## src/rtl/uart_tx_fifo.sv

```systemverilog
// -----------------------------------------------------------------------------
// uart_tx_fifo
//
// Purpose:
//   UART transmitter with a small TX FIFO in front of it. Each frame's format
//   comes from tx_conf_i, captured at the moment the frame's word is popped.
//   Supported formats: 5..8 data bits sent LSB first, optional even/odd
//   parity, and 1, 1.5 or 2 stop bits. Bit timing is counted in baud_tick_i
//   pulses, OVERSAMPLE ticks per bit period.
//
// Parameters:
//   OVERSAMPLE  baud ticks per bit period (even, >= 4)
//   FIFO_DEPTH  TX FIFO entries (power of two, >= 2)
//
// Ports:
//   clk_i        single clock
//   rst_i        synchronous active-low reset
//   baud_tick_i  one-cycle enable at OVERSAMPLE x baud rate
//   tx_en_i      permits new frames to start (running frame always completes)
//   tx_conf_i    {data_size[1:0], stop_size[1:0], parity_en, parity_odd}
//   tx_valid_i   FIFO write strobe, accepted when tx_ready_o=1
//   tx_data_i    FIFO write data
//   break_i      (only with UART_TX_BREAK_EN) hold line low while idle
//   tx_ready_o   FIFO not full
//   busy_o       frame in progress or FIFO non-empty
//   tx_done_o    one-cycle pulse at end of each frame
//   uart_tx_o    serial line, idle high
//
// Optional feature macro: UART_TX_BREAK_EN (adds break_i).
// -----------------------------------------------------------------------------
module uart_tx_fifo #(
    parameter int OVERSAMPLE = 16,
    parameter int FIFO_DEPTH = 4
) (
    input  logic       clk_i,
    input  logic       rst_i,
    input  logic       baud_tick_i,
    input  logic       tx_en_i,
    input  logic [5:0] tx_conf_i,
    input  logic       tx_valid_i,
    input  logic [7:0] tx_data_i,
`ifdef UART_TX_BREAK_EN
    input  logic       break_i,
`endif
    output logic       tx_ready_o,
    output logic       busy_o,
    output logic       tx_done_o,
    output logic       uart_tx_o
);

    localparam int PTR_W  = $clog2(FIFO_DEPTH);
    localparam int CNT_W  = $clog2(FIFO_DEPTH + 1);
    localparam int TICK_W = $clog2(2 * OVERSAMPLE);

    localparam logic [PTR_W-1:0]  PTR_ONE     = PTR_W'(1);
    localparam logic [CNT_W-1:0]  CNT_ONE     = CNT_W'(1);
    localparam logic [CNT_W-1:0]  FULL_CNT    = CNT_W'(FIFO_DEPTH);
    localparam logic [TICK_W-1:0] TICK_ONE    = TICK_W'(1);
    localparam logic [TICK_W-1:0] BIT_LAST    = TICK_W'(OVERSAMPLE - 1);
    localparam logic [TICK_W-1:0] STOP15_LAST = TICK_W'(OVERSAMPLE + OVERSAMPLE / 2 - 1);
    localparam logic [TICK_W-1:0] STOP2_LAST  = TICK_W'(2 * OVERSAMPLE - 1);

    typedef enum logic [2:0] {
        S_IDLE   = 3'd0,
        S_START  = 3'd1,
        S_DATA   = 3'd2,
        S_PARITY = 3'd3,
        S_STOP   = 3'd4,
        S_DONE   = 3'd5
    } state_t;

    // Break request, tied off when the feature is not built in.
    logic break_w;
`ifdef UART_TX_BREAK_EN
    assign break_w = break_i;
`else
    assign break_w = 1'b0;
`endif

    // FIFO storage and bookkeeping
    logic [7:0]       mem_q [FIFO_DEPTH];
    logic [PTR_W-1:0] wr_ptr_q, rd_ptr_q;
    logic [CNT_W-1:0] count_q, count_d;
    logic             wr_en;
    logic             pop;

    // Frame engine
    state_t            state_q, state_d;
    logic [TICK_W-1:0] tick_q, tick_d;
    logic [2:0]        bit_q, bit_d;
    logic [7:0]        data_q;
    logic [5:0]        conf_q;

    // Registered outputs
    logic uart_tx_q, uart_tx_d;
    logic tx_done_q;
    logic busy_q;
    logic tx_ready_q;

    // Frame format decoded from the configuration captured at pop time
    logic [2:0]        bit_last;
    logic [7:0]        data_mask;
    logic              parity_bit;
    logic [TICK_W-1:0] stop_last;

    assign bit_last   = 3'd4 + {1'b0, conf_q[5:4]};
    assign data_mask  = 8'hFF >> (2'd3 - conf_q[5:4]);
    assign parity_bit = (^(data_q & data_mask)) ^ conf_q[0];

    always_comb begin
        stop_last = STOP2_LAST;
        case (conf_q[3:2])
            2'b00:   stop_last = BIT_LAST;
            2'b01:   stop_last = STOP15_LAST;
            default: stop_last = STOP2_LAST;
        endcase
    end

    // tx_ready_q always equals "FIFO not full" for the current occupancy, so
    // a write offered while full is simply not accepted.
    assign wr_en = tx_valid_i && tx_ready_q;

    // Next-state logic. Tick counter is cleared on every state entry.
    always_comb begin
        state_d = state_q;
        tick_d  = tick_q;
        bit_d   = bit_q;
        pop     = 1'b0;
        case (state_q)
            S_IDLE: begin
                // Only words already stored can be popped: count_q excludes
                // a write arriving on this same edge.
                if ((count_q != '0) && tx_en_i && !break_w) begin
                    pop     = 1'b1;
                    state_d = S_START;
                    tick_d  = '0;
                    bit_d   = '0;
                end
            end
            S_START: begin
                if (baud_tick_i) begin
                    if (tick_q == BIT_LAST) begin
                        state_d = S_DATA;
                        tick_d  = '0;
                    end else begin
                        tick_d = tick_q + TICK_ONE;
                    end
                end
            end
            S_DATA: begin
                if (baud_tick_i) begin
                    if (tick_q == BIT_LAST) begin
                        tick_d = '0;
                        if (bit_q == bit_last) begin
                            state_d = conf_q[1] ? S_PARITY : S_STOP;
                        end else begin
                            bit_d = bit_q + 3'd1;
                        end
                    end else begin
                        tick_d = tick_q + TICK_ONE;
                    end
                end
            end
            S_PARITY: begin
                if (baud_tick_i) begin
                    if (tick_q == BIT_LAST) begin
                        state_d = S_STOP;
                        tick_d  = '0;
                    end else begin
                        tick_d = tick_q + TICK_ONE;
                    end
                end
            end
            S_STOP: begin
                if (baud_tick_i) begin
                    if (tick_q == stop_last) begin
                        state_d = S_DONE;
                        tick_d  = '0;
                    end else begin
                        tick_d = tick_q + TICK_ONE;
                    end
                end
            end
            S_DONE: begin
                state_d = S_IDLE;
            end
            default: begin
                state_d = S_IDLE;
                tick_d  = '0;
                bit_d   = '0;
            end
        endcase
    end

    always_comb begin
        count_d = count_q;
        case ({wr_en, pop})
            2'b10:   count_d = count_q + CNT_ONE;
            2'b01:   count_d = count_q - CNT_ONE;
            default: count_d = count_q;
        endcase
    end

    // Line level for the current state; registered one cycle later.
    always_comb begin
        uart_tx_d = 1'b1;
        case (state_q)
            S_IDLE:   uart_tx_d = ~break_w;
            S_START:  uart_tx_d = 1'b0;
            S_DATA:   uart_tx_d = data_q[bit_q];
            S_PARITY: uart_tx_d = parity_bit;
            default:  uart_tx_d = 1'b1;
        endcase
    end

    always_ff @(posedge clk_i) begin
        if (!rst_i) begin
            state_q    <= S_IDLE;
            tick_q     <= '0;
            bit_q      <= '0;
            wr_ptr_q   <= '0;
            rd_ptr_q   <= '0;
            count_q    <= '0;
            data_q     <= '0;
            conf_q     <= '0;
            uart_tx_q  <= 1'b1;
            tx_done_q  <= 1'b0;
            busy_q     <= 1'b0;
            tx_ready_q <= 1'b1;
        end else begin
            state_q <= state_d;
            tick_q  <= tick_d;
            bit_q   <= bit_d;
            count_q <= count_d;
            if (wr_en) begin
                wr_ptr_q <= wr_ptr_q + PTR_ONE;
            end
            if (pop) begin
                rd_ptr_q <= rd_ptr_q + PTR_ONE;
                data_q   <= mem_q[rd_ptr_q];
                conf_q   <= tx_conf_i;
            end
            uart_tx_q  <= uart_tx_d;
            tx_done_q  <= (state_q == S_DONE);
            busy_q     <= (state_d != S_IDLE) || (count_d != '0);
            tx_ready_q <= (count_d != FULL_CNT);
        end
    end

    // FIFO array: no reset, emptiness is tracked by the pointers/count.
    always_ff @(posedge clk_i) begin
        if (wr_en) begin
            mem_q[wr_ptr_q] <= tx_data_i;
        end
    end

    assign uart_tx_o  = uart_tx_q;
    assign tx_done_o  = tx_done_q;
    assign busy_o     = busy_q;
    assign tx_ready_o = tx_ready_q;

endmodule

```

## config.mk

```make
export PLATFORM = asap7
export DESIGN_NAME = uart_tx_fifo
export DESIGN_NICKNAME = d
export VERILOG_FILES = /design/src/rtl/uart_tx_fifo.sv
export SDC_FILE = /design/constraint.sdc
export NUM_CORES = 1
export LEC_CHECK = 0
export BUFFER_PORTS_ARGS = -buffer_cell BUFx4_ASAP7_75t_R
export CAP_MARGIN = 20
export CORE_MARGIN = 2
export CORE_UTILIZATION = 53
export CORNER = TC
export DETAILED_ROUTE_END_ITERATION = 8
export PLACE_DENSITY_LB_ADDON = 0.25
export SETUP_SLACK_MARGIN = 2.0
export SLEW_MARGIN = 20
export SYNTH_ARGS = -nofsm -noshare
export SYNTH_HDL_FRONTEND = slang
export SYNTH_SLANG_ARGS = --single-unit
```

## constraint.sdc

```tcl
# times in ps, capacitances in fF
create_clock -name clk_i -period 450 [get_ports clk_i]
set_input_delay 45 -clock clk_i [delete_from_list [all_inputs] [get_ports clk_i]]
set_output_delay 45 -clock clk_i [all_outputs]
set_load 0.5 [all_outputs]
```

==> results.sh, run 1 <==
export IMPL_groute_usage_overall=0.0539
export IMPL_crit_path_end="tx_ready_o"
export IMPL_grt_max_degree=34
export IMPL_design_power_total_mw=0.861
export IMPL_fp_dieW_um=13.8
export IMPL_p_leak_nw=48.7
export IMPL_syn2layout_area_growth_pct=9.30
export IMPL_dp_hpwl_um=582
export IMPL_yosysWarningCount=1
export IMPL_cp_arrival_ps=430
export IMPL_ys_ff_latch=68
export IMPL_worst_setup_path_type="reg -> reg"
export IMPL_syn_avg_cell_area_um2=0.127
export IMPL_row_count=35
export IMPL_reg2reg_from="count_q[0]"
export IMPL_start_util=0.552
export IMPL_via_per_inst=6.59
export IMPL_path_clk_slew_ps=37
export IMPL_finalNonFillerCells=488
export IMPL_use_m2=0.127
export IMPL_max_slew_margin=0.395
export IMPL_firstDrtPassIters=3
export IMPL_synth_flop_cell="DFFHQNx1"
export IMPL_die_h_um=13.8
export IMPL_fmax_mhz=2650
export IMPL_yosys_cell_types_count=30
export IMPL_powerDensity_mw_per_mm2=15600
export IMPL_top_usage_layer="M2"
export IMPL_postLayoutCoreUtil=0.604
export IMPL_startpoint="count_q[0]"
export IMPL_finalClockSkew_ps=5.81
export IMPL_portBuffers=22
export IMPL_numCtsBuffers=9
export IMPL_synth_area_um2=50.5
export IMPL_finalWirelength_um=809
export IMPL_globalplace_congestion=0.557
export IMPL_grt_pass1_vias=2989
export IMPL_setup_ws_ps=72.0
export IMPL_start_kind="flip-flop"
export IMPL_rsz0062_at_grt="false"
export IMPL_fin_crit_sh=0.840
export IMPL_cts_buffer_depth=2
export IMPL_drc=0
export IMPL_insertion_delay_ps=65
export IMPL_m4_usage=0.0148
export IMPL_cp_end_kind="flip-flop"
export IMPL_htreeDepth=3
export IMPL_coreArea_um2=91.3
export IMPL_fin_crit_ps=378
export IMPL_worst_slew_pin_slew_ps=194
export IMPL_dp_slack_ps=76.0
export IMPL_grt_first_pass_wirelength_um=1380
export IMPL_syn_inst=397
export IMPL_status="finished clean"
export IMPL_maxCapViolCount=0
export IMPL_diodes=0
export IMPL_drive_gt1_frac=0.385
export IMPL_synth_top_area_frac=0.393
export IMPL_crit_fanout=14
export IMPL_maxSlewViolCount=0
export IMPL_synth_top_cell_by_area="DFFHQNx1"
export IMPL_dpl_instance_area_um2=53.3
export IMPL_ant_nets=0
export IMPL_drt_initial_drc_count=104
export IMPL_grt_remaining_overflow=0
export IMPL_vias=3217
export IMPL_postCtsSetupRepairBufs=0
export IMPL_reg2reg_slack_ps=72
export IMPL_final_setup_viol_count=0
export IMPL_synth_nets=417
export IMPL_synth_area_leaders="DFFHQNx1 39%, NAND2x1 10%, OA21x2 9.1%"
export IMPL_nets=433
export IMPL_timing_rr_end="tx_ready_o"
export IMPL_hold_viol_final=0
export IMPL_setup_tns_ps=0
export IMPL_use_m3=0.102
export IMPL_cts_num_sinks=68
export IMPL_synthArstFlopShare=0
export IMPL_required_ps=502
export IMPL_seq_area_frac_synth=0.393
export IMPL_rr_worst_depth=10
export IMPL_ir_drop_mv=4.11
export IMPL_place_inst=470
export IMPL_num_io_pins=23
export IMPL_hold_ws_ps=6.23
export IMPL_final_area_um2=55.2
export IMPL_cts_root_buf="BUFx2"
export IMPL_die_area_um2=189
export IMPL_hold_class="in -> reg"
export IMPL_cts_tree="done"
export IMPL_route_detailed_wl_per_inst_um=1.66
## registers in the layout (all words and copies together), names as in the netlist, 2 cells and up
register,count
wr_ptr_q,2
rd_ptr_q,2
mem_q,32
data_q,8
state_q,3
tick_q,5
count_q,3
bit_q,3
conf_q,6
## how the worst min path moves through the flow
stage          depth (start not counted)  slack, ps    startpoint          end
2_1_floorplan                          1         54         rst_i   count_q[2]
3_3_place_gp                           2         65   mem_q[3][6]  mem_q[3][6]
3_5_place_dp                           2         65   mem_q[2][4]  mem_q[2][4]
4_1_cts                                2          4  tx_data_i[1]  mem_q[1][1]
5_1_grt                                2        0.2  tx_data_i[2]  mem_q[0][2]
6_report                               2          6  tx_data_i[2]  mem_q[2][2]
## worst max-delay path, stage by stage (launching register included)
cell and delay (ps):
DFFHQNx1 77, NAND3x1 39, AND2x2 54, NAND2x1 29
FAx1 26, INVx1 14, AND3x1 24, AO22x1 26
XNOR2x2 38, AND2x2 22, NAND2x1 13
## synth_stat cells (8+ instances only)
library cell / count
OR3x1: 22
DFFHQNx1: 68
INVx1: 44
OA21x2: 45
AO21x1: 25
NOR2x1: 8
AND3x1: 13
XNOR2x2: 15
BUFx2: 21
NAND2x1: 60
AND2x2: 17
OA211x2: 31
## kinds of logic after synthesis
logic type / Yosys count / share of synthesized area
and+or+nand+nor: 131 / 0.233
AOI/OAI and AO/OA: 111 / 0.234
buffers and inverters: 67 / 0.0743
xor gates and xnor gates: 19 / 0.0610
adders and majority gates: 1 / 0.00405
DFF: 68 / 0.393
## final cells by class
type | instances | area [um2]
Clock inverter | 4 | 0.321
Multi-Input combinational cell | 262 | 26.9
Sequential cell | 68 | 19.8
Tap cell | 70 | 2.04
Clock buffer | 12 | 1.41
Timing Repair Buffer | 28 | 2.74
Inverter | 44 | 1.92
Fill cell | 483 | 36.2
## report_power, final
part	internal [mW]	leakage [nW]	switching, mW	total, mW
Clock	0.0594	2.13	0.0687	0.128
Sequential	0.298	15.2	0.0628	0.361
Combinational	0.224	31.4	0.148	0.372
## cell usage in the layout (no fill, tap or decap), types with 13 or more instances in the layout
cell / n
OA211x2: 31
BUFx4: 22
AND2x2: 17
DFFHQNx1: 68
XNOR2x2: 15
OA21x2: 45
NAND2x1: 60
OR3x1: 22
AO21x1: 25
AND3x1: 13
INVx1: 44
## layer usage
| layer | vias up | routed length [um] | share of wire |
|---|---|---|---|
| M1 | 1352 | - | - |
| M6 | 0 | 0 | 0 |
| M7 | - | 0 | 0 |
| M3 | 115 | 384 | 0.47 |
| M2 | 1733 | 356 | 0.44 |
| M4 | 17 | 49 | 0.061 |
| M5 | 0 | 19 | 0.023 |
## timing repair
item	4_1_cts	5_1_grt
endpoints found under the setup margin	0	0
hold buffers	0	2
hold endpoints to repair	0	7
gates resized for setup	0	0
Note: power is estimated with default switching activity, not from simulation.
==> inputs of run 2 (changes only) <==
clock period = 375 ps   (was 450 ps; I/O delays follow)
==> results.sh, run 2 (synthesis results as in run 1) <==
export IMPL_cp_end_kind="flip-flop"
export IMPL_insertion_delay_ps=63
export IMPL_worst_setup_path_type="reg -> reg"
export IMPL_ant_nets=0
export IMPL_finalWirelength_um=833
export IMPL_start_util=0.552
export IMPL_drive_gt1_frac=0.400
export IMPL_path_cells="NAND3x1 > AND2x2 > NAND2x1 > FAx1 > INVx1 > AND3x1 > AO22x1 > XNOR2x2 > AND2x2 > NAND2x1"
export IMPL_maxSlewViolCount=0
export IMPL_num_io_pins=23
export IMPL_cts_num_sinks=68
export IMPL_required_ps=424
export IMPL_start_kind="flip-flop"
export IMPL_cp_arrival_ps=366
export IMPL_holdCritStartpoint="tx_conf_i[0]"
export IMPL_globalplace_congestion=0.544
export IMPL_place_inst=474
export IMPL_multi_input_area_um2=26.9
export IMPL_fin_crit_ps=316
export IMPL_cpMaxStageDelayCell="DFFHQNx1"
export IMPL_worst_slew_pin_slew_ps=157
export IMPL_top_regs="mem_q: 32 flops, data_q: 8 flops, conf_q: 6 flops"
export IMPL_maxCapViolCount=0
export IMPL_powerDensity_mw_per_mm2=18800
export IMPL_status="finished clean"
export IMPL_vias=3270
export IMPL_grt_first_pass_wirelength_um=1410
export IMPL_reg2reg_from="count_q[0]"
export IMPL_cts_root_buf="BUFx2"
export IMPL_final_cell_mix="68 x DFFHQNx1, 60 x NAND2x1, 45 x OA21x2"
export IMPL_via_per_inst=6.57
export IMPL_finalNonFillerCells=498
export IMPL_final_setup_viol_count=0
export IMPL_hold_class="in -> reg"
export IMPL_cp_num_buf_inv=1
export IMPL_grt_max_degree=34
export IMPL_portBuffers=22
export IMPL_firstDrtPassIters=4
export IMPL_die_area_um2=189
export IMPL_timing_rr_end="tx_ready_o"
export IMPL_largest_reg_flops=32
export IMPL_drc=0
export IMPL_nFillCells=488
export IMPL_hold_viol_final=0
export IMPL_seqCellArea_um2=19.8
export IMPL_nets=443
export IMPL_p_leak_nw=49.9
export IMPL_path_clk_slew_ps=36
export IMPL_htreeDepth=3
export IMPL_reg2reg_slack_ps=59
export IMPL_hold_end="conf_q[0]"
export IMPL_syn2layout_area_growth_pct=11.2
export IMPL_drt_initial_drc_count=68
export IMPL_layout_commonest_cell="DFFHQNx1"
export IMPL_cts_tree="done"
export IMPL_diodes=0
export IMPL_route_detailed_wl_per_inst_um=1.67
export IMPL_fp_dieW_um=13.8
export IMPL_coreArea_um2=91.3
export IMPL_path_delay_family="simple AND/OR/NAND/NOR gates"
export IMPL_finalClockSkew_ps=5.63
export IMPL_hold_depth=2
export IMPL_postCtsSetupRepairBufs=0
export IMPL_ir_drop_mv=4.94
export IMPL_fin_crit_sh=0.843
export IMPL_rr_worst_depth=10
export IMPL_die_h_um=13.8
export IMPL_largest_register="mem_q"
export IMPL_grt_remaining_overflow=0
export IMPL_groute_usage_overall=0.0548
export IMPL_setup_tns_ps=0
export IMPL_rsz0062_at_grt="false"
export IMPL_dp_hpwl_um=595
export IMPL_numCtsBuffers=9
export IMPL_cts_buffer_depth=2
export IMPL_fmax_mhz=3160
export IMPL_crit_fanout=4
export IMPL_cts_resized=0
export IMPL_grt_pass1_vias=3079
export IMPL_row_count=35
export IMPL_slowest_delay_ps=77
export IMPL_max_slew_margin=0.508
-- run 2: changes by cell type in the layout (fill, tap and decap cells not counted), sizes merged --
cell	change
BUF	+13
INV	-3
-- run 2: what timing repair did --
| action | in CTS | in global routing |
|---|---|---|
| endpoints found under the setup margin | 0 | 0 |
| hold buffers | 5 | 3 |
| hold endpoints to repair | 12 | 12 |
-- run 2: through the flow --
stage	setup slack, ps	cell area, um2	hold slack (ps)	utilization	total power [mW]
after floorplan	3.15	50.5	46.5	-	0.852
after global placement	68.3	53.6	65.6	0.587	0.894
after detailed placement	63.5	53.6	65.4	0.587	0.899
after CTS	60.5	55.9	0.216	0.612	1.05
after global routing	45.4	56.1	2.17	0.614	1.09
final	58.8	56.1	7.37	0.614	1.05
-- run 2: final cells by class --
cell class,count,share of cell area
tap,70,0.0364
clock buffer,15,0.0322
timing repair buffer,38,0.0629
clock inverter,1,0.00130
inverter,44,0.0343
multi-input combinational,262,0.479
sequential,68,0.354
-- run 2: power breakdown --
| part | leakage, nW | internal, mW | switching [mW] |
|---|---|---|---|
| sequential | 15.2 | 0.358 | 0.0697 |
| combinational | 32.3 | 0.278 | 0.186 |
| clock | 2.36 | 0.0858 | 0.0768 |
| total | 49.9 | 0.721 | 0.332 |
-- run 2: how the worst max path moves through the flow --
stage / startpoint / to / cells after the start
6_report: count_q[0] / tx_ready_o / 10
5_1_grt: count_q[0] / tx_ready_o / 10
4_1_cts: count_q[0] / tx_ready_o / 10
3_5_place_dp: count_q[0] / tx_ready_o / 10
3_3_place_gp: tx_en_i / tx_ready_o / 10
2_1_floorplan: state_q[0] / tx_ready_o / 12
-- run 2: metal layers --
metal	wire (um)	track usage	up-vias
M7	0	0	-
M6	0	0	0
M5	20	0.0172	0
M4	54	0.0156	19
M3	400	0.105	110
M2	356	0.129	1770
M1	-	-	1371
==> inputs of run 3 (changes only) <==
clock period = 285 ps   (was 375 ps; I/O delays follow)
==> results.sh, run 3 (synthesis results as in run 1) <==
export IMPL_status="finished, violations left"
export IMPL_violations="setup timing"
export IMPL_vias=3388
export IMPL_hold_viol_final=0
export IMPL_ir_drop_mv=6.64
export IMPL_drc=0
export IMPL_maxSlewViolCount=0
export IMPL_cp_arrival_ps=350
export IMPL_use_m3=0.111
export IMPL_die_h_um=13.8
export IMPL_p_comb_frac=0.468
export IMPL_p_sw_frac=0.321
export IMPL_path_clk_slew_ps=41
export IMPL_grt_remaining_overflow=0
export IMPL_globalplace_congestion=0.558
export IMPL_start_util=0.552
export IMPL_cp_end_kind="flip-flop"
export IMPL_worst_slew_pin_slew_ps=59.3
export IMPL_via_per_inst=6.30
export IMPL_maxCapViolCount=0
export IMPL_nFillCells=469
export IMPL_dr_wl_m3_um=436
export IMPL_fin_crit_ps=297
export IMPL_m4_usage=0.0226
export IMPL_grt_pass1_vias=3138
export IMPL_required_ps=338
export IMPL_dp_hpwl_um=600
export IMPL_ant_nets=0
export IMPL_die_area_um2=189
export IMPL_cts_num_sinks=68
export IMPL_cts_tree="done"
export IMPL_worst_setup_path_type="reg -> reg"
export IMPL_nets=483
export IMPL_max_slew_margin=0.815
export IMPL_route_m4_wl_um=60
export IMPL_setup_ws_ps=-11.7
export IMPL_top_usage_layer="M2"
export IMPL_largest_reg_flops=32
export IMPL_layout_commonest_cell="DFFHQNx1"
export IMPL_p_switching_mw=0.470
export IMPL_portBuffers=22
export IMPL_p_seq_frac=0.373
export IMPL_postLayoutCoreUtil=0.660
export IMPL_htreeDepth=3
export IMPL_powerDensity_mw_per_mm2=24300
export IMPL_fp_dieW_um=13.8
export IMPL_row_count=35
export IMPL_largest_register="mem_q"
export IMPL_firstDrtPassIters=4
export IMPL_route_detailed_wl_per_inst_um=1.60
export IMPL_m2Wirelength_um=348
export IMPL_fmax_mhz=3370
export IMPL_finalClockSkew_ps=7.55
export IMPL_groute_usage_overall=0.0554
export IMPL_drive_gt1_frac=0.455
export IMPL_cts_buffer_depth=2
export IMPL_rsz0062_at_grt="true"
export IMPL_fin_crit_sh=1.04
export IMPL_num_io_pins=23
export IMPL_diodes=0
export IMPL_finalWirelength_um=861
export IMPL_coreArea_um2=91.3
export IMPL_crit_fanout=2
export IMPL_insertion_delay_ps=68
export IMPL_numCtsBuffers=9
export IMPL_hold_class="in -> reg"
export IMPL_setup_tns_ps=-18.1
export IMPL_final_setup_viol_count=2
export IMPL_power_internal_mw=0.997
export IMPL_syn2layout_area_growth_pct=19.4
export IMPL_cts_root_buf="BUFx2"
export IMPL_drt_initial_drc_count=91
export IMPL_start_kind="flip-flop"
export IMPL_use_m2=0.122
export IMPL_grt_first_pass_wirelength_um=1400
export IMPL_power_frac_clock=0.159
export IMPL_grt_max_degree=34
export IMPL_top_regs="mem_q: 32 flops, data_q: 8 flops, conf_q: 6 flops"
export IMPL_final_cell_mix="68 x DFFHQNx1, 59 x NAND2x1, 45 x OA21x2"
export IMPL_p_leak_nw=56.2
-- run 3: cell count changes in the layout (fill, tap and decap cells not counted), sizes merged --
cell,delta
INV,+2
BUF,+36
CKINVDC,+2
-- run 3: repair_timing --
item,in CTS,in global routing
pin swaps,4,3
setup buffers,0,5
endpoints found under the setup margin,3,5
hold buffers,14,9
gates resized for setup,1,0
hold endpoints to repair,38,28
-- run 3: final cells by class --
| class | count | area (um2) | area share |
|---|---|---|---|
| Clock buffer | 11 | 1.53 | 0.0254 |
| Clock inverter | 5 | 0.948 | 0.0157 |
| Inverter | 44 | 1.92 | 0.0319 |
| Multi-Input combinational cell | 262 | 27.1 | 0.449 |
| Sequential cell | 68 | 19.8 | 0.329 |
| Tap cell | 70 | 2.04 | 0.0339 |
| Timing Repair Buffer | 78 | 6.93 | 0.115 |
-- run 3: power by group through the flow --
stage	Combinational (mW)	Clock (mW)	Sequential [mW]
after detailed placement	0.663	0	0.563
after floorplan	0.572	0	0.563
after global routing	0.720	0.245	0.554
after CTS	0.671	0.235	0.548
after global placement	0.658	0	0.562
final	0.687	0.233	0.548
-- run 3: final timing paths --
check	startpoint	end	slack, ps	depth (start not counted)
max	state_q[0]	tx_ready_o	-12	9
min	rst_i	wr_ptr_q[1]	4	2
max reg2reg	state_q[0]	tx_ready_o	-12	9
min reg2reg	mem_q[3][4]	mem_q[3][4]	63	2
-- run 3: stage by stage --
stage          std cells  power [mW]  hold slack, ps  area, um2  setup WS (ps)
2_1_floorplan        397        1.14            34.0       50.8          -63.1
6_report             538        1.47            3.61       60.3          -11.7
5_1_grt              538        1.52          -0.367       60.3          -17.6
4_1_cts              524        1.45           0.643       59.2          -10.8
3_3_place_gp         494        1.22            65.5       55.7          -5.56
3_5_place_dp         494        1.23            65.2       55.7          -6.85
-- run 3: worst max-delay path, cell delays in order (launching register included) --
cell and delay, ps:
DFFHQNx1 61, AND4x1 39, AND2x4 25, NAND2x2 9
FAx1 28, AND3x1 31, AO22x2 23, XNOR2x2 38
AND2x4 21, NAND2x1 9
-- run 3: per-layer routing --
metal  share of wire  vias to the layer above
M1                 -                     1451
M2              0.40                     1799
M3              0.51                      120
M4             0.070                       18
M5             0.017                        0
M6                 0                        0
M7                 0                        -
